==> src/rtl/pipeline_interlock_ctrl_pkg.sv <==
// Shared ISA definitions for the pipeline interlock controller: instruction
// field positions, opcodes that matter to hazard detection, and FSM states.
package proc_isa_pkg;

   localparam int OPC_MSB = 31;
   localparam int OPC_LSB = 27;
   localparam int IMM_BIT = 26;
   localparam int RD_MSB  = 25;
   localparam int RD_LSB  = 22;
   localparam int RS1_MSB = 21;
   localparam int RS1_LSB = 18;
   localparam int RS2_MSB = 17;
   localparam int RS2_LSB = 14;

   typedef logic [4:0] opcode_t;
   typedef logic [3:0] reg_t;

   localparam opcode_t OP_ALU_LAST  = 5'b00111;
   localparam opcode_t OP_DIV       = 5'b00011;
   localparam opcode_t OP_MOD       = 5'b00100;
   localparam opcode_t OP_CMP_FIRST = 5'b01010;
   localparam opcode_t OP_CMP_LAST  = 5'b01100;
   localparam opcode_t OP_NOP       = 5'b01101;
   localparam opcode_t OP_LD        = 5'b01110;
   localparam opcode_t OP_ST        = 5'b01111;
   localparam opcode_t OP_RET       = 5'b10100;

   // ret implicitly reads the return-address register
   localparam reg_t RA_REG = 4'hF;

   typedef enum logic {
      RUN,
      DIV_BUSY
   } state_t;

endpackage

==> src/rtl/pipeline_interlock_ctrl_if.sv <==
// Control bundle between the pipeline datapath (master) and the interlock
// controller (slave).
interface pipeline_interlock_ctrl_if #(
   parameter int unsigned CNT_W = 16
);
   logic [31:0]      input_OF_IR;
   logic [31:0]      input_EX_IR;
   logic             OF_valid;
   logic             EX_valid;
   logic             is_branch_taken;
   logic             pc_stall;
   logic             if_of_stall;
   logic             if_of_flush;
   logic             of_ex_bubble;
   logic             ex_hold;
   logic             ma_bubble;
   logic             div_start;
   logic             div_done;
   logic [CNT_W-1:0] stall_cycles;

   modport master (
      output input_OF_IR, input_EX_IR, OF_valid, EX_valid, is_branch_taken,
      input  pc_stall, if_of_stall, if_of_flush, of_ex_bubble, ex_hold,
             ma_bubble, div_start, div_done, stall_cycles
   );

   modport slave (
      input  input_OF_IR, input_EX_IR, OF_valid, EX_valid, is_branch_taken,
      output pc_stall, if_of_stall, if_of_flush, of_ex_bubble, ex_hold,
             ma_bubble, div_start, div_done, stall_cycles
   );
endinterface

==> src/rtl/pipeline_interlock_ctrl_of_src_decode.sv <==
// Decodes which source registers the instruction in OF reads, for load-use
// hazard detection.
module of_src_decode
   import proc_isa_pkg::*;
(
   input  opcode_t opcode,
   input  logic    imm,
   output logic    reads_rs1,
   output logic    reads_rs2,
   output logic    reads_rd,
   output logic    reads_ra
);

   always_comb begin
      reads_rs1 = (opcode <= OP_ALU_LAST)
               || (opcode >= OP_CMP_FIRST && opcode <= OP_CMP_LAST)
               || (opcode == OP_LD)
               || (opcode == OP_ST);
      reads_rs2 = (opcode <= OP_CMP_LAST) && !imm;
      // a store's rd field names the data register being written to memory
      reads_rd  = (opcode == OP_ST);
      reads_ra  = (opcode == OP_RET);
   end

endmodule

==> src/rtl/pipeline_interlock_ctrl.sv <==
// Pipeline interlock: multi-cycle div/mod hold, taken-branch flush and
// load-use stall, with a saturating count of PC-stall cycles.
module pipeline_interlock_ctrl
   import proc_isa_pkg::*;
#(
   parameter int unsigned DIV_CYCLES = 8,
   parameter int unsigned CNT_W      = 16
) (
   input logic                      clk,
   input logic                      reset,
   pipeline_interlock_ctrl_if.slave bus
);

   localparam logic [7:0] DIV_LOAD = 8'(DIV_CYCLES - 1);

   state_t           state;
   logic [7:0]       div_cnt;
   logic [CNT_W-1:0] stall_cnt;

   opcode_t of_op, ex_op;
   reg_t    of_rd, of_rs1, of_rs2, ex_rd;
   logic    of_imm;
   logic    reads_rs1, reads_rs2, reads_rd, reads_ra;
   logic    in_run, ex_is_div, start, busy_stall, done, div_hold;
   logic    flush, hazard, load_use, stall;
   logic    unused_ir_bits;

   assign of_op  = bus.input_OF_IR[OPC_MSB:OPC_LSB];
   assign of_imm = bus.input_OF_IR[IMM_BIT];
   assign of_rd  = bus.input_OF_IR[RD_MSB:RD_LSB];
   assign of_rs1 = bus.input_OF_IR[RS1_MSB:RS1_LSB];
   assign of_rs2 = bus.input_OF_IR[RS2_MSB:RS2_LSB];
   assign ex_op  = bus.input_EX_IR[OPC_MSB:OPC_LSB];
   assign ex_rd  = bus.input_EX_IR[RD_MSB:RD_LSB];
   assign unused_ir_bits = ^{bus.input_OF_IR[13:0], bus.input_EX_IR[26], bus.input_EX_IR[21:0]};

   of_src_decode u_of_src_decode (
      .opcode    (of_op),
      .imm       (of_imm),
      .reads_rs1 (reads_rs1),
      .reads_rs2 (reads_rs2),
      .reads_rd  (reads_rd),
      .reads_ra  (reads_ra)
   );

   // Priority: reset > divide (start or busy) > taken branch > load-use.
   always_comb begin
      in_run     = (state == RUN);
      ex_is_div  = bus.EX_valid && (ex_op == OP_DIV || ex_op == OP_MOD);
      start      = !reset && in_run && ex_is_div;
      busy_stall = !reset && !in_run && (div_cnt > 8'd1);
      done       = !reset && !in_run && (div_cnt <= 8'd1);
      div_hold   = start || busy_stall;
      flush      = !reset && in_run && !ex_is_div && bus.is_branch_taken;
      hazard     = (reads_rs1 && of_rs1 == ex_rd) || (reads_rs2 && of_rs2 == ex_rd)
                || (reads_rd && of_rd == ex_rd) || (reads_ra && RA_REG == ex_rd);
      load_use   = !reset && in_run && !ex_is_div && !bus.is_branch_taken
                && bus.EX_valid && bus.OF_valid && (ex_op == OP_LD) && hazard;
      stall      = div_hold || load_use;

      bus.pc_stall     = stall;
      bus.if_of_stall  = stall && !flush;
      bus.if_of_flush  = flush;
      bus.of_ex_bubble = flush || load_use;
      bus.ex_hold      = div_hold;
      bus.ma_bubble    = div_hold;
      bus.div_start    = start;
      bus.div_done     = done;
      bus.stall_cycles = stall_cnt;
   end

   always_ff @(posedge clk) begin
      if (reset) begin
         state     <= RUN;
         div_cnt   <= '0;
         stall_cnt <= '0;
      end else begin
         case (state)
            RUN: begin
               if (ex_is_div) begin
                  state   <= DIV_BUSY;
                  div_cnt <= DIV_LOAD;
               end
            end
            DIV_BUSY: begin
               if (div_cnt > 8'd1) begin
                  div_cnt <= div_cnt - 8'd1;
               end else begin
                  state   <= RUN;
                  div_cnt <= '0;
               end
            end
            default: begin
               state   <= RUN;
               div_cnt <= '0;
            end
         endcase
         if (stall && stall_cnt != '1) begin
            stall_cnt <= stall_cnt + 1'b1;
         end
      end
   end

endmodule

==> src/flat_wrapper.sv <==
// flat-port wrapper written by rule: the top's interface ports become plain ports
module pipeline_interlock_ctrl_flat import proc_isa_pkg::*;
#(
   parameter int unsigned DIV_CYCLES = 8,
   parameter int unsigned CNT_W      = 16
)
  (clk, reset, bus_input_OF_IR, bus_input_EX_IR, bus_OF_valid, bus_EX_valid, bus_is_branch_taken, bus_pc_stall, bus_if_of_stall, bus_if_of_flush, bus_of_ex_bubble, bus_ex_hold, bus_ma_bubble, bus_div_start, bus_div_done, bus_stall_cycles);
  pipeline_interlock_ctrl_if #(.CNT_W(CNT_W)) bus_i ();
  input logic clk;
  input logic reset;
  input wire logic [$bits(bus_i.input_OF_IR)-1:0] bus_input_OF_IR;
  input wire logic [$bits(bus_i.input_EX_IR)-1:0] bus_input_EX_IR;
  input wire logic [$bits(bus_i.OF_valid)-1:0] bus_OF_valid;
  input wire logic [$bits(bus_i.EX_valid)-1:0] bus_EX_valid;
  input wire logic [$bits(bus_i.is_branch_taken)-1:0] bus_is_branch_taken;
  output wire logic [$bits(bus_i.pc_stall)-1:0] bus_pc_stall;
  output wire logic [$bits(bus_i.if_of_stall)-1:0] bus_if_of_stall;
  output wire logic [$bits(bus_i.if_of_flush)-1:0] bus_if_of_flush;
  output wire logic [$bits(bus_i.of_ex_bubble)-1:0] bus_of_ex_bubble;
  output wire logic [$bits(bus_i.ex_hold)-1:0] bus_ex_hold;
  output wire logic [$bits(bus_i.ma_bubble)-1:0] bus_ma_bubble;
  output wire logic [$bits(bus_i.div_start)-1:0] bus_div_start;
  output wire logic [$bits(bus_i.div_done)-1:0] bus_div_done;
  output wire logic [$bits(bus_i.stall_cycles)-1:0] bus_stall_cycles;
  assign bus_i.input_OF_IR = bus_input_OF_IR;
  assign bus_i.input_EX_IR = bus_input_EX_IR;
  assign bus_i.OF_valid = bus_OF_valid;
  assign bus_i.EX_valid = bus_EX_valid;
  assign bus_i.is_branch_taken = bus_is_branch_taken;
  assign bus_pc_stall = bus_i.pc_stall;
  assign bus_if_of_stall = bus_i.if_of_stall;
  assign bus_if_of_flush = bus_i.if_of_flush;
  assign bus_of_ex_bubble = bus_i.of_ex_bubble;
  assign bus_ex_hold = bus_i.ex_hold;
  assign bus_ma_bubble = bus_i.ma_bubble;
  assign bus_div_start = bus_i.div_start;
  assign bus_div_done = bus_i.div_done;
  assign bus_stall_cycles = bus_i.stall_cycles;
  pipeline_interlock_ctrl #(.DIV_CYCLES(DIV_CYCLES), .CNT_W(CNT_W)) u_core (.clk(clk), .reset(reset), .bus(bus_i));
endmodule
==> config.mk <==
export PLATFORM = ihp-sg13g2
export DESIGN_NAME = pipeline_interlock_ctrl_flat
export DESIGN_NICKNAME = d
export VERILOG_FILES = /design/src/rtl/pipeline_interlock_ctrl_pkg.sv /design/src/rtl/pipeline_interlock_ctrl_if.sv /design/src/rtl/pipeline_interlock_ctrl_of_src_decode.sv /design/src/rtl/pipeline_interlock_ctrl.sv /design/src/flat_wrapper.sv
export SDC_FILE = /design/constraint.sdc
export NUM_CORES = 1
export LEC_CHECK = 0
export BUFFER_PORTS_ARGS = -buffer_cell sg13g2_buf_2
export CAP_MARGIN = 10
export CORE_MARGIN = 22
export CORE_UTILIZATION = 49
export DETAILED_ROUTE_END_ITERATION = 6
export PLACE_DENSITY = 0.84
export SYNTH_ARGS = -nofsm -noshare
export SYNTH_HDL_FRONTEND = slang
export SYNTH_SLANG_ARGS = --single-unit
==> constraint.sdc <==
create_clock -name clk -period 3.75 [get_ports clk]
set_input_delay 0.1875 -clock clk [delete_from_list [all_inputs] [get_ports clk]]
set_output_delay 0.1875 -clock clk [all_outputs]
set_load 0.02 [all_outputs]
==> ihp-sg13g2_excerpts/config.mk <==
# From ihp-sg13g2/config.mk (excerpt)
# A value set with ?= is a default, which the design's own settings replace.
export DONT_USE_CELLS += \
sg13g2_lgcp_1 \
sg13g2_sighold \
sg13g2_slgcp_1 \
sg13g2_dfrbp_2
export IO_PLACER_V ?= Metal2
export IO_PLACER_H ?= Metal3
export CORE_MARGIN ?= 17.5
export PLACE_DENSITY ?= 0.65
export MIN_ROUTING_LAYER    ?= Metal2
export MAX_ROUTING_LAYER    ?= Metal5
==> ihp-sg13g2_excerpts/tech.lef <==
# From ihp-sg13g2/lef/sg13g2_tech.lef (excerpt)
LAYER Metal1
  TYPE ROUTING ;
  DIRECTION HORIZONTAL ;
  PITCH 0.42 ;
  WIDTH 0.16 ;
END Metal1
LAYER Metal2
  TYPE ROUTING ;
  DIRECTION VERTICAL ;
  PITCH 0.48 ;
  WIDTH 0.20 ;
END Metal2
LAYER Metal3
  TYPE ROUTING ;
  DIRECTION HORIZONTAL ;
  PITCH 0.42 ;
  WIDTH 0.20 ;
END Metal3
LAYER Metal4
  TYPE ROUTING ;
  DIRECTION VERTICAL ;
  PITCH 0.48 ;
  WIDTH 0.20 ;
END Metal4
LAYER Metal5
  TYPE ROUTING ;
  DIRECTION HORIZONTAL ;
  PITCH 0.42 ;
  WIDTH 0.20 ;
END Metal5
# From ihp-sg13g2/lef/sg13g2_stdcell.lef (excerpt)
SITE CoreSite
  CLASS CORE ;
  SIZE 0.48 BY 3.78 ;
END CoreSite
==> ihp-sg13g2_excerpts/setRC.tcl <==
# From ihp-sg13g2/setRC.tcl (excerpt)
# Resistance in kohm and capacitance in pF, per um of wire. Final timing uses extracted values instead.
set_layer_rc -layer Metal2 -resistance 2.53519E-03 -capacitance 1.69121E-04
set_layer_rc -layer Metal3 -resistance 1.54329E-03 -capacitance 1.82832E-04
set_layer_rc -layer Metal4 -resistance 6.31424E-04 -capacitance 1.66454E-04
set_layer_rc -layer Metal5 -resistance 6.84051E-04 -capacitance 8.57431E-05
set_wire_rc -signal -resistance 2.07259E-03 -capacitance 1.73072E-04
set_wire_rc -clock -resistance 2.48603E-03 -capacitance 1.44812E-04
==> ihp-sg13g2_excerpts/cells.lib <==
/* An excerpt, not the whole library; the values are those that the flow read. It holds, for a
   selection of cell families, the type with the most total area after synthesis of run 1. Some
   cells of the worst setup path after layout of run 1 are included. Delay tables are given for some
   arcs of that path. The other tables are samples, cut to their first index points. Everything else
   is left out. */
/* ihp-sg13g2/lib/sg13g2_stdcell_typ_1p20V_25C.lib */
library (sg13g2_stdcell_typ_1p20V_25C) {
  delay_model : table_lookup;
  capacitive_load_unit (1,pf);
  leakage_power_unit : "1pW";
  time_unit : "1ns";
  voltage_unit : "1V";
  input_threshold_pct_fall : 50;
  input_threshold_pct_rise : 50;
  nom_temperature : 25;
  nom_voltage : 1.2;
  output_threshold_pct_fall : 50;
  output_threshold_pct_rise : 50;
  slew_lower_threshold_pct_fall : 20;
  slew_lower_threshold_pct_rise : 20;
  slew_upper_threshold_pct_fall : 80;
  slew_upper_threshold_pct_rise : 80;
  operating_conditions (sg13g2_stdcell_typ_1p20V_25C) {
    process : 1;
    temperature : 25;
    voltage : 1.2;
  }
  lu_table_template (TIMING_DELAY_7x7ds1) {
    variable_1 : input_net_transition;
    variable_2 : total_output_net_capacitance;
  }
  power_lut_template (passive_POWER_7x1ds1) {
    variable_1 : input_transition_time;
  }
  cell (sg13g2_dfrbpq_1) {
    area : 48.9888;
    cell_leakage_power : 510.516;
    pin (Q) {
      direction : "output";
      function : "IQ";
      max_capacitance : 0.3;
      timing () {
        related_pin : "CLK";
        timing_sense : non_unate;
        timing_type : rising_edge;
        cell_fall (TIMING_DELAY_7x7ds1) {
          index_1 ("0.0186, 0.0966, 0.174, 0.3294, 0.6408, 1.263, 2.5074");
          index_2 ("0.001, 0.0234, 0.039, 0.0648, 0.108, 0.18, 0.3");
          values ( \
            "0.154285, 0.209118, 0.243731, 0.300859, 0.396453, 0.555453, 0.820278", \
            "0.191894, 0.246853, 0.281603, 0.338701, 0.434144, 0.593605, 0.857955", \
            "0.217177, 0.272107, 0.306819, 0.363899, 0.459339, 0.618299, 0.883161", \
            "0.253708, 0.308658, 0.343414, 0.400468, 0.495945, 0.654813, 0.919667", \
            "0.304544, 0.359502, 0.394272, 0.451322, 0.546755, 0.705678, 0.97054", \
            "0.373717, 0.428682, 0.463415, 0.520528, 0.615938, 0.774976, 1.03977", \
            "0.460282, 0.51517, 0.549932, 0.607023, 0.702482, 0.861511, 1.12629" \
          );
        }
      }
    }
    pin (CLK) {
      direction : "input";
      capacitance : 0.00276968;
      internal_power () {
        rise_power (passive_POWER_7x1ds1) {
          index_1 ("0.0186, 0.0966");
          values ( \
            "0.0110468, 0.0106605" \
          );
        }
      }
    }
    pin (D) {
      direction : "input";
      capacitance : 0.00141962;
    }
    pin (RESET_B) {
      direction : "input";
      capacitance : 0.00508666;
    }
    ff (IQ,IQN) {
      clear : "RESET_B'";
      clocked_on : "CLK";
      next_state : "D";
    }
  }
  cell (sg13g2_inv_4) {
    area : 10.8864;
    pin (Y) {
      direction : "output";
      function : "!(A)";
      max_capacitance : 1.2;
      timing () {
        related_pin : "A";
        timing_sense : negative_unate;
        timing_type : combinational;
        cell_fall (TIMING_DELAY_7x7ds1) {
          index_1 ("0.0186, 0.0966, 0.174, 0.3294, 0.6408, 1.263, 2.5074");
          index_2 ("0.001, 0.0936, 0.156, 0.2592, 0.432, 0.72, 1.2");
          values ( \
            "0.0162646, 0.0721143, 0.106943, 0.164463, 0.260761, 0.421334, 0.688736", \
            "0.0319803, 0.117677, 0.155566, 0.214491, 0.310953, 0.471342, 0.73874", \
            "0.0399339, 0.151627, 0.196367, 0.260684, 0.359729, 0.520436, 0.787565", \
            "0.0498548, 0.202455, 0.260076, 0.338028, 0.4494, 0.616963, 0.884761", \
            "0.0632911, 0.277363, 0.355427, 0.458509, 0.59727, 0.791468, 1.07765", \
            "0.0809626, 0.381209, 0.492814, 0.63427, 0.822692, 1.06998, 1.41155", \
            "0.10351, 0.516585, 0.67809, 0.883321, 1.14304, 1.48649, 1.93155" \
          );
        }
      }
    }
    pin (A) {
      direction : "input";
      capacitance : 0.0112211;
    }
  }
  cell (sg13g2_nor2_1) {
    area : 7.2576;
    cell_leakage_power : 82.9235;
    pin (Y) {
      direction : "output";
      function : "!(A+B)";
      max_capacitance : 0.3;
    }
    pin (A) {
      direction : "input";
      capacitance : 0.00304068;
    }
    pin (B) {
      direction : "input";
      capacitance : 0.00291906;
    }
  }
  cell (sg13g2_nor4_1) {
    area : 10.8864;
    pin (Y) {
      direction : "output";
      function : "!(A+B+C+D)";
      max_capacitance : 0.3;
      timing () {
        related_pin : "A";
        timing_sense : negative_unate;
        timing_type : combinational;
        cell_rise (TIMING_DELAY_7x7ds1) {
          index_1 ("0.0186, 0.0966, 0.174, 0.3294, 0.6408, 1.263, 2.5074");
          index_2 ("0.001, 0.0234, 0.039, 0.0648, 0.108, 0.18, 0.3");
          values ( \
            "0.11587, 0.382602, 0.56597, 0.868755, 1.37557, 2.22015, 3.62772", \
            "0.141161, 0.408673, 0.592505, 0.895954, 1.40331, 2.24826, 3.6561", \
            "0.158012, 0.427982, 0.612178, 0.915749, 1.42368, 2.26837, 3.67606", \
            "0.18102, 0.462158, 0.646941, 0.950795, 1.46273, 2.30383, 3.71338", \
            "0.208862, 0.519243, 0.710474, 1.01744, 1.52613, 2.37165, 3.78028", \
            "0.236476, 0.607658, 0.814623, 1.13724, 1.65633, 2.50466, 3.91235", \
            "0.267911, 0.735866, 0.97832, 1.33281, 1.88841, 2.76148, 4.1777" \
          );
        }
      }
    }
    pin (A) {
      direction : "input";
      capacitance : 0.00298675;
    }
    pin (B) {
      direction : "input";
      capacitance : 0.003003;
    }
    pin (C) {
      direction : "input";
      capacitance : 0.00297233;
    }
    pin (D) {
      direction : "input";
      capacitance : 0.00283259;
    }
  }
  cell (sg13g2_o21ai_1) {
    area : 9.072;
    cell_leakage_power : 126.64;
    pin (Y) {
      direction : "output";
      function : "!((A1+A2)*B1)";
      max_capacitance : 0.3;
    }
    pin (A1) {
      direction : "input";
      capacitance : 0.00337155;
    }
    pin (A2) {
      direction : "input";
      capacitance : 0.0033406;
    }
    pin (B1) {
      direction : "input";
      capacitance : 0.00320963;
    }
  }
  cell (sg13g2_xor2_1) {
    area : 14.5152;
    cell_leakage_power : 184.817;
    pin (X) {
      direction : "output";
      function : "(A^B)";
      max_capacitance : 0.3;
    }
    pin (A) {
      direction : "input";
      capacitance : 0.00574527;
    }
    pin (B) {
      direction : "input";
      capacitance : 0.00513561;
    }
  }
}
; Use of the excerpt's cells after synthesis of run 1
[synth_cell_usage]
columns = cell, count, area_um2
row1 = dfrbpq_1, 25, 1224.7
row2 = xor2_1, 11, 159.7
row3 = o21ai_1, 17, 154.2
row4 = nor2_1, 21, 152.4
row5 = nor4_1, 2, 21.8
row6 = inv_4, 1, 10.9
row7 = other types (24), 123, 1213.8
row8 = all cells, 200, 2937.4

; Cell delays on the worst setup path of the routed design of run 1
; Loads are pin plus wire capacitance. Wire resistance can move a delay away from a plain table lookup.
[layout_path_start]
path_kind = register to output
launch_clock_arrival_ns = 0.1980
[layout_arcs]
columns = cell, arc, edges, input_wire_delay_ns, in_slew_ns, load_pF, cell_delay_ns, t_out_ns
row1 = dfrbpq_1, CLK to Q, rise to fall, 0.0000, 0.0490, 0.0130, 0.1982, 0.3962
row2 = nor4_1, A to Y, fall to rise, 0.0002, 0.0481, 0.0086, 0.2161, 0.6125
row3 = nand3_1, B to Y, rise to fall, 0.0001, 0.1979, 0.0092, 0.1598, 0.7724
row4 = nand2_1, B to Y, fall to rise, 0.0001, 0.1149, 0.0212, 0.1330, 0.9054
row5 = nor2_1, B to Y, rise to fall, 0.0002, 0.1123, 0.0150, 0.0962, 1.0018
row6 = a21oi_2, B1 to Y, fall to rise, 0.0002, 0.0995, 0.0321, 0.1661, 1.1681
row7 = inv_4, A to Y, rise to fall, 0.0009, 0.1599, 0.0147, 0.0542, 1.2232
row8 = buf_1, A to X, fall to fall, 0.0001, 0.0381, 0.0249, 0.1195, 1.3428
row9 = buf_2, A to X, fall to fall, 0.0005, 0.0834, 0.0225, 0.1204, 1.4638
[layout_capture]
arrival_ns = 1.4641
required_ns = 3.5625
setup_slack_ns = 2.0984

==> results of run 1 <==
-- per-layer routing --
metal / global-route usage [%] / vias to the layer above / part of all wire [%]
Metal4: 0 / 0 / 1.2
Metal2: 14.7 / 660 / 53
Metal5: 0 / - / 0
Metal3: 9.40 / 20 / 46
Metal1: - / 868 / -
-- worst max path at each step --
| stage | from | end | cells after the start |
|---|---|---|---|
| final | u_core.div_cnt[3] | bus_pc_stall | 8 |
| after detailed placement | bus_input_EX_IR[24] | u_core.bus.stall_cycles[12] | 9 |
| after global placement | bus_input_EX_IR[24] | u_core.bus.stall_cycles[3] | 9 |
| after global routing | u_core.div_cnt[3] | bus_pc_stall | 8 |
| after CTS | u_core.div_cnt[3] | bus_pc_stall | 8 |
| after floorplan | bus_input_EX_IR[27] | u_core.bus.stall_cycles[2] | 8 |
-- area by class of cell --
| type | count | area (um^2) |
|---|---|---|
| Fill cell | 304 | 2150 |
| Multi-Input combinational cell | 158 | 1600 |
| Sequential cell | 25 | 1220 |
| Timing Repair Buffer | 60 | 535 |
| Tie cell | 25 | 181 |
| Clock buffer | 5 | 72.6 |
| Inverter | 11 | 65.3 |
| Clock inverter | 3 | 16.3 |
-- Yosys cell counts --
master    count  area, um^2
inv_4         1        10.9
and2_1        5        45.4
nor4_2        1        21.8
nor2_1       21         152
nand2_1      11        79.8
a221oi_1      1        14.5
a21o_1        1        12.7
or2_1         3        27.2
and4_1        4        58.1
nand3b_1      3        38.1
xor2_1       11         160
dfrbpq_1     25        1220
a21oi_1      15         136
mux2_1        5        90.7
xnor2_1       1        14.5
tiehi         1        7.26
nand2b_1      9        81.6
nand4_1       6        65.3
a21oi_2       1        14.5
and3_1        2        25.4
buf_1         4        29.0
buf_4         1        14.5
or3_1         7        88.9
nor2b_1      10        90.7
a22oi_1       2        21.7
nor4_1        2        21.8
nand3_1       9        81.6
o21ai_1      17         154
nor3_1       11        99.8
inv_1        10        54.4
-- cell families (layout without fill, tap and decap cells) --
family                    after synthesis  count (layout)  share of synthesized area (%)
buffers and inverters                  16              79                           3.71
other                                   1              25                          0.247
DFF                                    25              25                           41.7
and+or+nand+nor                       104             104                           33.3
xor gates and xnor gates               12              12                           5.93
muxes                                   5               5                           3.09
AOI/OAI and AO/OA                      37              37                           12.0
-- stage by stage --
stage                     setup slack [ns]  cell area (um^2)  utilization (%)  instances
after global placement                2.04              3600             61.7        279
after detailed placement              2.02              3600             61.7        279
after global routing                  1.90              3690             63.2        287
final                                 2.10              3690             63.2        287
after floorplan                       2.30              3110                -        224
after CTS                             2.09              3690             63.2        287
-- power groups by stage --
stage          clock network, W  logic [W]  registers (W)
6_report               0.000110  0.0000487       0.000364
5_1_grt                0.000124  0.0000539       0.000363
4_1_cts                0.000114  0.0000482       0.000363
3_5_place_dp                  0  0.0000481       0.000369
3_3_place_gp                  0  0.0000468       0.000369
2_1_floorplan                 0  0.0000279       0.000368
-- state kept, by name (all words and copies together), names as in the netlist --
name,count
u_core.bus.stall_cycles,16
u_core.state,1
u_core.div_cnt,8
-- critical path: stages (launching register included) --
cell      delay (ns)
dfrbpq_1        0.20
nor4_1          0.22
nand3_1         0.16
nand2_1         0.13
nor2_1          0.10
a21oi_2         0.17
inv_4           0.05
buf_1           0.12
buf_2           0.12
==> metrics.md, run 1 <==
| Metric | Value |
|---|---|
| Setup repair bufs after CTS | 0 |
| Max-fanout violation count | 0 |
| Crit path kind | reg -> out |
| Syn Std Cell Area | ~0.0029 mm^2 |
| Internal power | between 0.0004 and 0.0005 W |
| RD Place Congestion | roughly 0.61 |
| Period utilization | 44.0% |
| Measured slew at the worst slew-check pin | around 0.24 ns |
| Min-delay src | reset |
| Global route overflow | 0 |
| DR DRC count | 0 |
| R2R Path Start | u_core.div_cnt[3] |
| Combinational share of power | under 10% |
| Total Wirelength | between 6 and 7 mm |
| Worst-Skew Late Latency | around 0.2 ns |
| First DRT Iteration DRCs | 85 |
| Worst r2r dst | u_core.bus.stall_cycles[12] |
| Required @ worst endpoint | 3.56 ns |
| R2r setup slk | around 2.2 ns |
| DIE HEIGHT | approximately 120 um |
| Share of layout cells above drive strength 1 | a little over a fifth |
| Metal2 WL | between 3 and 4 mm |
| Status | finished, final reports clean |
| Switch Pwr | between 0.00008 and 0.00009 W |
| GRT Total Usage | a little under 6% |
| Row cnt | 20 |
| Max-cap violations | 0 |
| Worst hold stages | 2 |
| DR WL Metal3 | 2.79 mm |
| Synth Warn # | 1 |
| CTS sink cnt | 25 |
| Routed Metal4 length | approximately 70 um |
| Crit-path max FO | 6 |
| Port bufs | 55 |
| Hold Path End | u_core.bus.stall_cycles[0] |
| Initial antenna violation count | 0 |
| Yosys cell types | 30 |
| 1st-pass router iterations | 4 |
| Max Freq | roughly 0.6 GHz |
| Final Max Slew Viols | 0 |
| Maximum number of pins on one net before global-route repair | 9 |
| Commonest non-fill, non-tap cell in the layout | buf_2 |
| Hold_ws | 0.183 ns |
| Clock power share | about a fifth |
| Tapcells | 0 |
| Initial core utilization | about half |
| Most frequent cells in the layout | buf_2, dfrbpq_1, tiehi |
| Die Area | 0.0147 mm^2 |
| Final Hold Viols | 0 |
| H-tree depth | 2 |
| Num CTS Buffers | 5 |
| CP Launch Type | register |
| Area Growth Syn to Fin | 25.7% |
| Clock-pin slew on the worst setup and hold paths | 0.05 ns |
| Core area | 0.00584 mm^2 |
| Die X | roughly 120 um |
| Wire length of the first global-routing pass | 9.35 mm |
| Clk_skew | 0.00553 ns |
| # resized after CTS | 0 |
| Via Count | between 1,500 and 2,000 |
| Syn_area_per_cell | 14.7 um^2 |
| Worst vdd ir | between 1 and 1.5 mV |
| Synth Register Bits | 25 |
| DPL Wire Length | about 5.0 mm |
| Total power | between 0.0005 and 0.0006 W |
| Final antenna diode count | 0 |
| Setup crit end kind | output pin |
| Routed vias/inst | ~5.4 |
| R2r worst-path depth | 8 |
| P per Cell Area | between 100 and 150 mW/mm^2 |
| Final setup vio count | 0 |
| Slew headroom | 90.5% |
| # nets final | around 360 |
| RSZ-0062 raised after global routing | no |
| Sequential area share after synthesis | about two fifths |
| Setup TNS | 0 ns |
| Max Buffers Root-to-Sink | 2 |
| Fin crit period | roughly 1.7 ns |
| Vias in the first global route | 1,551 |
| Detail Route Antenna Nets | 0 |
| Drt wl/cell | 21.1 um |
| Crit path DAT | between 1 and 1.5 ns |
| Ports | 93 |
| TritonCTS clock tree | done |
| Post-Synthesis Cells | 200 |
| Worst hold path type | in -> reg |
| Sw Ratio | 16.6% |
| Seq pwr share | a little over two thirds |
| Hold_buf cts | 0 |
| Clock root cell | buf_4 |
| Lkg Pwr | 153 nW |
No activity file was read; power rests on OpenSTA's default activity.
==> run 2, diff against run 1 <==
Settings changed: CORE_UTILIZATION 49 to 43, PLACE_DENSITY 0.84 to 0.78.
Clock period 3.75 ns to 1.4 ns, I/O delays scaled along.
==> run 2 against run 1 <==
  * First-iteration DRC count decreased by 20%
  * Register-to-register slack lost 2.2 ns
  * Critical endpoint is now u_core.bus.stall_cycles[11]
  * Core utilization shrank 3.0 points
==> metrics.md, run 2 (synthesized netlist as in run 1, its figures left out) <==
| Metric | Value |
|---|---|
| Status | finished, final reports clean |
| Worst-Skew Late Latency | 0.20 ns (about the same) |
| Final setup vio count | 0 (unchanged) |
| Final Util | 60.2% (-3.0 points) |
| Vias in the first global route | 1,561 (+0.64%) |
| DPL Wire Length | 5.27 mm (+4.6%) |
| Row cnt | 21 (+5.0%) |
| Measured slew at the worst slew-check pin | 0.206 ns (-0.0336 ns) |
| GRT Total Usage | 5.38% (-0.48 points) |
| DR DRC count | 0 (unchanged) |
| Core area | 0.00655 mm^2 (+12%) |
| Clock power share | 21.0% (about the same) |
| Crit-path cells | and4_1 -> and3_1 -> nand4_1 -> buf_2 -> or2_1 -> inv_2 -> and4_1 -> mux2_1 |
| Via Count | 1,607 (+3.8%) |
| Drt wl/cell | 20.2 um (-4.6%) |
| Total Wirelength | 6.35 mm (+4.7%) |
| Detail Route Antenna Nets | 0 (unchanged) |
| Max Freq | 0.745 GHz |
| Worst vdd ir | 8.28 mV (+620%) |
| Max-fanout violation count | 0 (unchanged) |
| Final Hold Viols | 0 (unchanged) |
| Sw Ratio | 16.8% (+0.20 points) |
| CP Launch Type | register |
| Routed Metal4 length | 53 um (-24%) |
| Final instance area | 0.00394 mm^2 (+6.8%) |
| Setup crit end kind | register |
| Combinational share of power | 9.9% (+0.6 points) |
| Hold_buf cts | 0 (unchanged) |
| Crit path DAT | 1.42 ns (-0.04 ns) |
| Initial antenna violation count | 0 (unchanged) |
| Clock-pin slew on the worst setup and hold paths | 0.05 ns (about the same) |
| Crit-path max FO | 4 (-2) |
| Wire length of the first global-routing pass | 9.73 mm (+4.2%) |
| CTS sink cnt | 25 (unchanged) |
| R2r setup slk | 0.06 ns (-2.16 ns) |
| Lkg Pwr | 177 nW (+15%) |
| Max reg flops | 16 (unchanged) |
| Share of layout cells above drive strength 1 | 23.8% (+1.9 points) |
| TritonCTS clock tree | done |
| Tapcells | 0 (unchanged) |
| Die X | 127 um (+4.3%) |
| Total power | 0.00141 W (+170%) |
| Clock root cell | buf_4 |
| Switch Pwr | 0.000236 W (+170%) |
| Max Buffers Root-to-Sink | 2 (unchanged) |
| Routed vias/inst | 5.10 (-5.4%) |
| Clk_skew | 0.00643 ns (+0.000898 ns) |
| Crit path top cell by count | and4_1 |
| DIE HEIGHT | 127 um (+4.3%) |
| H-tree depth | 2 (unchanged) |
| Seq pwr share | 69.1% (-0.5 points) |
| Worst hold path type | in -> reg |
| Global route overflow | 0 (unchanged) |
| Area Growth Syn to Fin | 34.3% |
| Num CTS Buffers | 5 (unchanged) |
| Commonest non-fill, non-tap cell in the layout | buf_2 |
| Max incr delay on CP | 0.19 ns (-0.03 ns) |
| # nets final | 383 (+7.9%) |
| Required @ worst endpoint | 1.48 ns (-2.08 ns) |
| First DRT Iteration DRCs | 68 (-20%) |
| Slew headroom | 91.8% (+1.3 points) |
| Die Area | 0.0160 mm^2 (+8.8%) |
| Placed cell areas | 0.00378 mm^2 (+5.0%) |
| 1st-pass router iterations | 4 (unchanged) |
| Max-cap violations | 0 (unchanged) |
| Metal2 WL | 4.07 mm (+27%) |
| Period utilization | between 90% and 100% |
| Initial core utilization | 44.8% (-5.5 points) |
| CP max-delay cell | dfrbpq_2 |
| Crit path kind | reg -> reg |
| Maximum number of pins on one net before global-route repair | 9 (unchanged) |
| Fin crit period | 1.34 ns |
| RD Place Congestion | 0.513 (-15%) |
| Final Max Slew Viols | 0 (unchanged) |
| P per Cell Area | 358 mW/mm^2 (+150%) |
| Ports | 93 (unchanged) |
| Port bufs | 55 (unchanged) |
| DR WL Metal3 | 2.23 mm (-20%) |
| Internal power | 0.00117 W (+170%) |
| Final antenna diode count | 0 (unchanged) |
| Most frequent cells in the layout | buf_2, buf_1, tiehi |
## run 2: cell count changes in the layout (fill, tap and decap cells not counted)
| cell | change |
|---|---|
| buf_1 | +26 |
| dfrbpq_1 | -5 |
| dfrbpq_2 | +5 |
| nor3_1 | -2 |
| nor3_2 | +2 |
| buf_2 | +1 |
| buf_4 | +1 |
| inv_1 | -1 |
| inv_2 | +1 |
| nor2_1 | -1 |
| nor2_2 | +1 |
| nor4_1 | -1 |
| nor4_2 | +1 |
## run 2: per-stage QoR
stage	std cells	hold WS, ns	setup TNS [ns]	setup slack, ns
floorplan	224	0.218	0	0.00701
global placement	302	0.268	-0.0541	-0.0158
detailed placement	302	0.274	-0.419	-0.0684
CTS	312	0.0647	0	0.0222
global route	315	0.0660	-0.0603	-0.0205
finish	315	0.0698	0	0.0581
## run 2: worst paths after layout
check | start | endpoint | depth (start not counted)
setup / recovery | u_core.bus.stall_cycles[0] | u_core.bus.stall_cycles[11] | 8
hold reg to reg | u_core.div_cnt[6] | u_core.div_cnt[6] | 2
setup reg to reg | u_core.bus.stall_cycles[0] | u_core.bus.stall_cycles[11] | 8
hold / removal | reset | u_core.bus.stall_cycles[0] | 2
## run 2: timing repair
| item | in CTS | in global routing |
|---|---|---|
| hold endpoints to repair | 0 | 0 |
| setup buffers | 2 | 3 |
| pin swaps | 0 | 6 |
| gates resized for setup | 1 | 6 |
| setup endpoints to repair | 5 | 13 |
## run 2: cell type report
class / instances / area (um^2)
clock buffers: 5 / 72.6
multi-input cells: 158 / 1630
flip-flops and latches: 25 / 1230
clock inverters: 3 / 16.3
tie cells: 25 / 181
fillers: 375 / 2610
inverters: 11 / 67.1
repair buffers: 88 / 748
## run 2: critical path, delay by kind of cell (launching register included)
| kind | cells | cell delay (ns) |
|---|---|---|
| flops | 1 | 0.19 |
| buf+inv | 2 | 0.16 |
| simple gates | 5 | 0.72 |
| mux | 1 | 0.16 |
## run 2: power by group through the flow
| stage | sequential [W] | combinational, W | clock [W] |
|---|---|---|---|
| finish | 0.000974 | 0.000139 | 0.000297 |
| global route | 0.000973 | 0.000154 | 0.000327 |
| floorplan | 0.000987 | 0.0000746 | 0 |
| CTS | 0.000973 | 0.000137 | 0.000304 |
| global placement | 0.000987 | 0.000133 | 0 |
| detailed placement | 0.000987 | 0.000136 | 0 |
## run 2: layer usage
metal	global-route usage (%)	up-vias	part of all wire [%]
Metal5	0	-	0
Metal4	0	0	0.83
Metal3	7.11	19	35
Metal2	15.5	661	64
Metal1	-	927	-
==> run 3, diff against run 2 <==
Settings changed: PLACE_DENSITY 0.78 to 0.76.
==> run 3 against run 2 <==
  * Register-to-register slack hardly changed
  * Clock-buffer cell count unchanged
  * Worst setup slack gained 0.011 ns
  * Fmax grew 0.79%
  * Via count is 1.4% higher
  * Critical path type unchanged
  * Largest power group unchanged
==> metrics.md, run 3 (synthesized netlist as in run 1, its figures left out) <==
| Metric | Value |
|---|---|
| Status | finished, final reports clean |
| Routed vias/inst | 5.09 (-0.15%) |
| Maximum number of pins on one net before global-route repair | 9 (unchanged) |
| Core area | 0.00655 mm^2 (unchanged) |
| Die Area | 0.0160 mm^2 (unchanged) |
| DIE HEIGHT | 127 um (unchanged) |
| Measured slew at the worst slew-check pin | 0.197 ns (-0.00850 ns) |
| Share of layout cells above drive strength 1 | 23.8% (-0.060 points) |
| Fin crit period | 1.33 ns (-0.0106 ns) |
| Total Wirelength | 6.34 mm (-0.30%) |
| Port bufs | 55 (unchanged) |
| # nets final | 388 (+1.3%) |
| Final setup vio count | 0 (unchanged) |
| Lkg Pwr | 177 nW (-0.22%) |
| RD Place Congestion | 0.523 (+2.0%) |
| DPL Wire Length | 5.16 mm (-2.2%) |
| 1st-pass router iterations | 4 (unchanged) |
| Crit path DAT | 1.42 ns (about the same) |
| GRT Total Usage | 5.62% (+0.24 points) |
| Final antenna diode count | 0 (unchanged) |
| CP Launch Type | register |
| Tapcells | 0 (unchanged) |
| Die X | 127 um (unchanged) |
| Worst-Skew Late Latency | 0.20 ns (about the same) |
| Initial antenna violation count | 0 (unchanged) |
| CTS sink cnt | 25 (unchanged) |
| First DRT Iteration DRCs | 74 (+8.8%) |
| Post-Layout Cell Count | 320 (+1.6%) |
| DR DRC count | 0 (unchanged) |
| Initial core utilization | 44.8% (unchanged) |
| Final instance area | 0.00403 mm^2 (+2.1%) |
| Vias in the first global route | 1,616 (+3.5%) |
| Placed cell count | 306 (+1.3%) |
| Crit path kind | reg -> reg |
| Worst hold path type | in -> reg |
| Final Max Slew Viols | 0 (unchanged) |
| Clock root cell | buf_4 |
| Ports | 93 (unchanged) |
| Max-fanout violation count | 0 (unchanged) |
| P per Cell Area | 351 mW/mm^2 (-2.0%) |
| Layout fillers | 362 (-3.5%) |
| Period utilization | 95.1% (-0.76 points) |
| Commonest non-fill, non-tap cell in the layout | buf_2 |
| Max Freq | 0.751 GHz (+0.79%) |
| Max-cap violations | 0 (unchanged) |
| Wire length of the first global-routing pass | 9.98 mm (+2.5%) |
| Hold_buf cts | 0 (unchanged) |
| Placed cell areas | 0.00382 mm^2 (+1.0%) |
| Row cnt | 21 (unchanged) |
| Global route overflow | 0 (unchanged) |
| Final Util | 61.5% (+1.3 points) |
| Clk_skew | 0.00295 ns (-0.00348 ns) |
| Total power | 0.00141 W (+0.12%) |
| Worst vdd ir | 2.78 mV (-66%) |
| Crit-path max FO | 4 (unchanged) |
| Clock-pin slew on the worst setup and hold paths | 0.05 ns (about the same) |
| Setup crit end kind | register |
| Detail Route Antenna Nets | 0 (unchanged) |
| Required @ worst endpoint | 1.49 ns (about the same) |
| H-tree depth | 2 (unchanged) |
| Setup TNS | 0 ns (unchanged) |
| Max reg flops | 16 (unchanged) |
| Slew headroom | 92.1% (+0.34 points) |
| Final Hold Viols | 0 (unchanged) |
| Drt wl/cell | 19.8 um (-1.9%) |
| Max Buffers Root-to-Sink | 2 (unchanged) |
| Via Count | 1,630 (+1.4%) |
| TritonCTS clock tree | done |
| Most frequent cells in the layout | buf_2, buf_1, tiehi |
| Num CTS Buffers | 5 (unchanged) |
| Area Growth Syn to Fin | 37.1% |
## run 3: area by class of cell
type | count | area [um^2] | share of cell area (%)
multi-input cells | 158 | 1630 | 40.4
flip-flops and latches | 25 | 1230 | 30.5
repair buffers | 93 | 836 | 20.8
tie cells | 25 | 181 | 4.50
clock buffers | 5 | 72.6 | 1.80
inverters | 11 | 65.3 | 1.62
clock inverters | 3 | 16.3 | 0.405
## run 3: report_power, final
part	internal, W	switching, W	total (W)
Clock	0.000138	0.000155	0.000293
Combinational	0.0000691	0.0000754	0.000145
Sequential	0.000971	0.00000366	0.000974
Total	0.00118	0.000234	0.00141
## run 3: worst paths after layout
| kind | start | end | slack [ns] | cells after the start |
|---|---|---|---|---|
| worst max-delay path | u_core.bus.stall_cycles[0] | u_core.bus.stall_cycles[11] | 0.07 | 8 |
| worst min-delay path | reset | u_core.bus.stall_cycles[15] | 0.13 | 3 |
| worst max register to register | u_core.bus.stall_cycles[0] | u_core.bus.stall_cycles[11] | 0.07 | 8 |
| worst min register to register | u_core.div_cnt[7] | u_core.div_cnt[7] | 0.28 | 2 |
## run 3: metrics by stage
stage          hold slack (ns)  setup WS (ns)
5_1_grt                  0.122        -0.0136
2_1_floorplan            0.218        0.00701
3_5_place_dp             0.273         -0.129
4_1_cts                  0.114         0.0119
6_report                 0.126         0.0686
3_3_place_gp             0.266        -0.0914
## run 3: routing by layer
metal	up-vias	wire length (um)	track usage (%)
Metal4	0	87	0
Metal3	23	2210	6.98
Metal1	927	-	-
Metal5	-	0	0
Metal2	680	4040	16.8
## run 3: critical path, stage by stage (launching register included)
cell and delay (ns):
dfrbpq_2 0.19, and4_1 0.18, and3_1 0.13, nand4_1 0.10, buf_2 0.12, or2_1 0.12
inv_1 0.06, and4_1 0.17, mux2_1 0.15
## run 3: what timing repair did
item,4_1_cts,5_1_grt
gates resized for setup,0,7
setup buffers,2,4
pin swaps,0,7
endpoints found under the setup margin,1,18
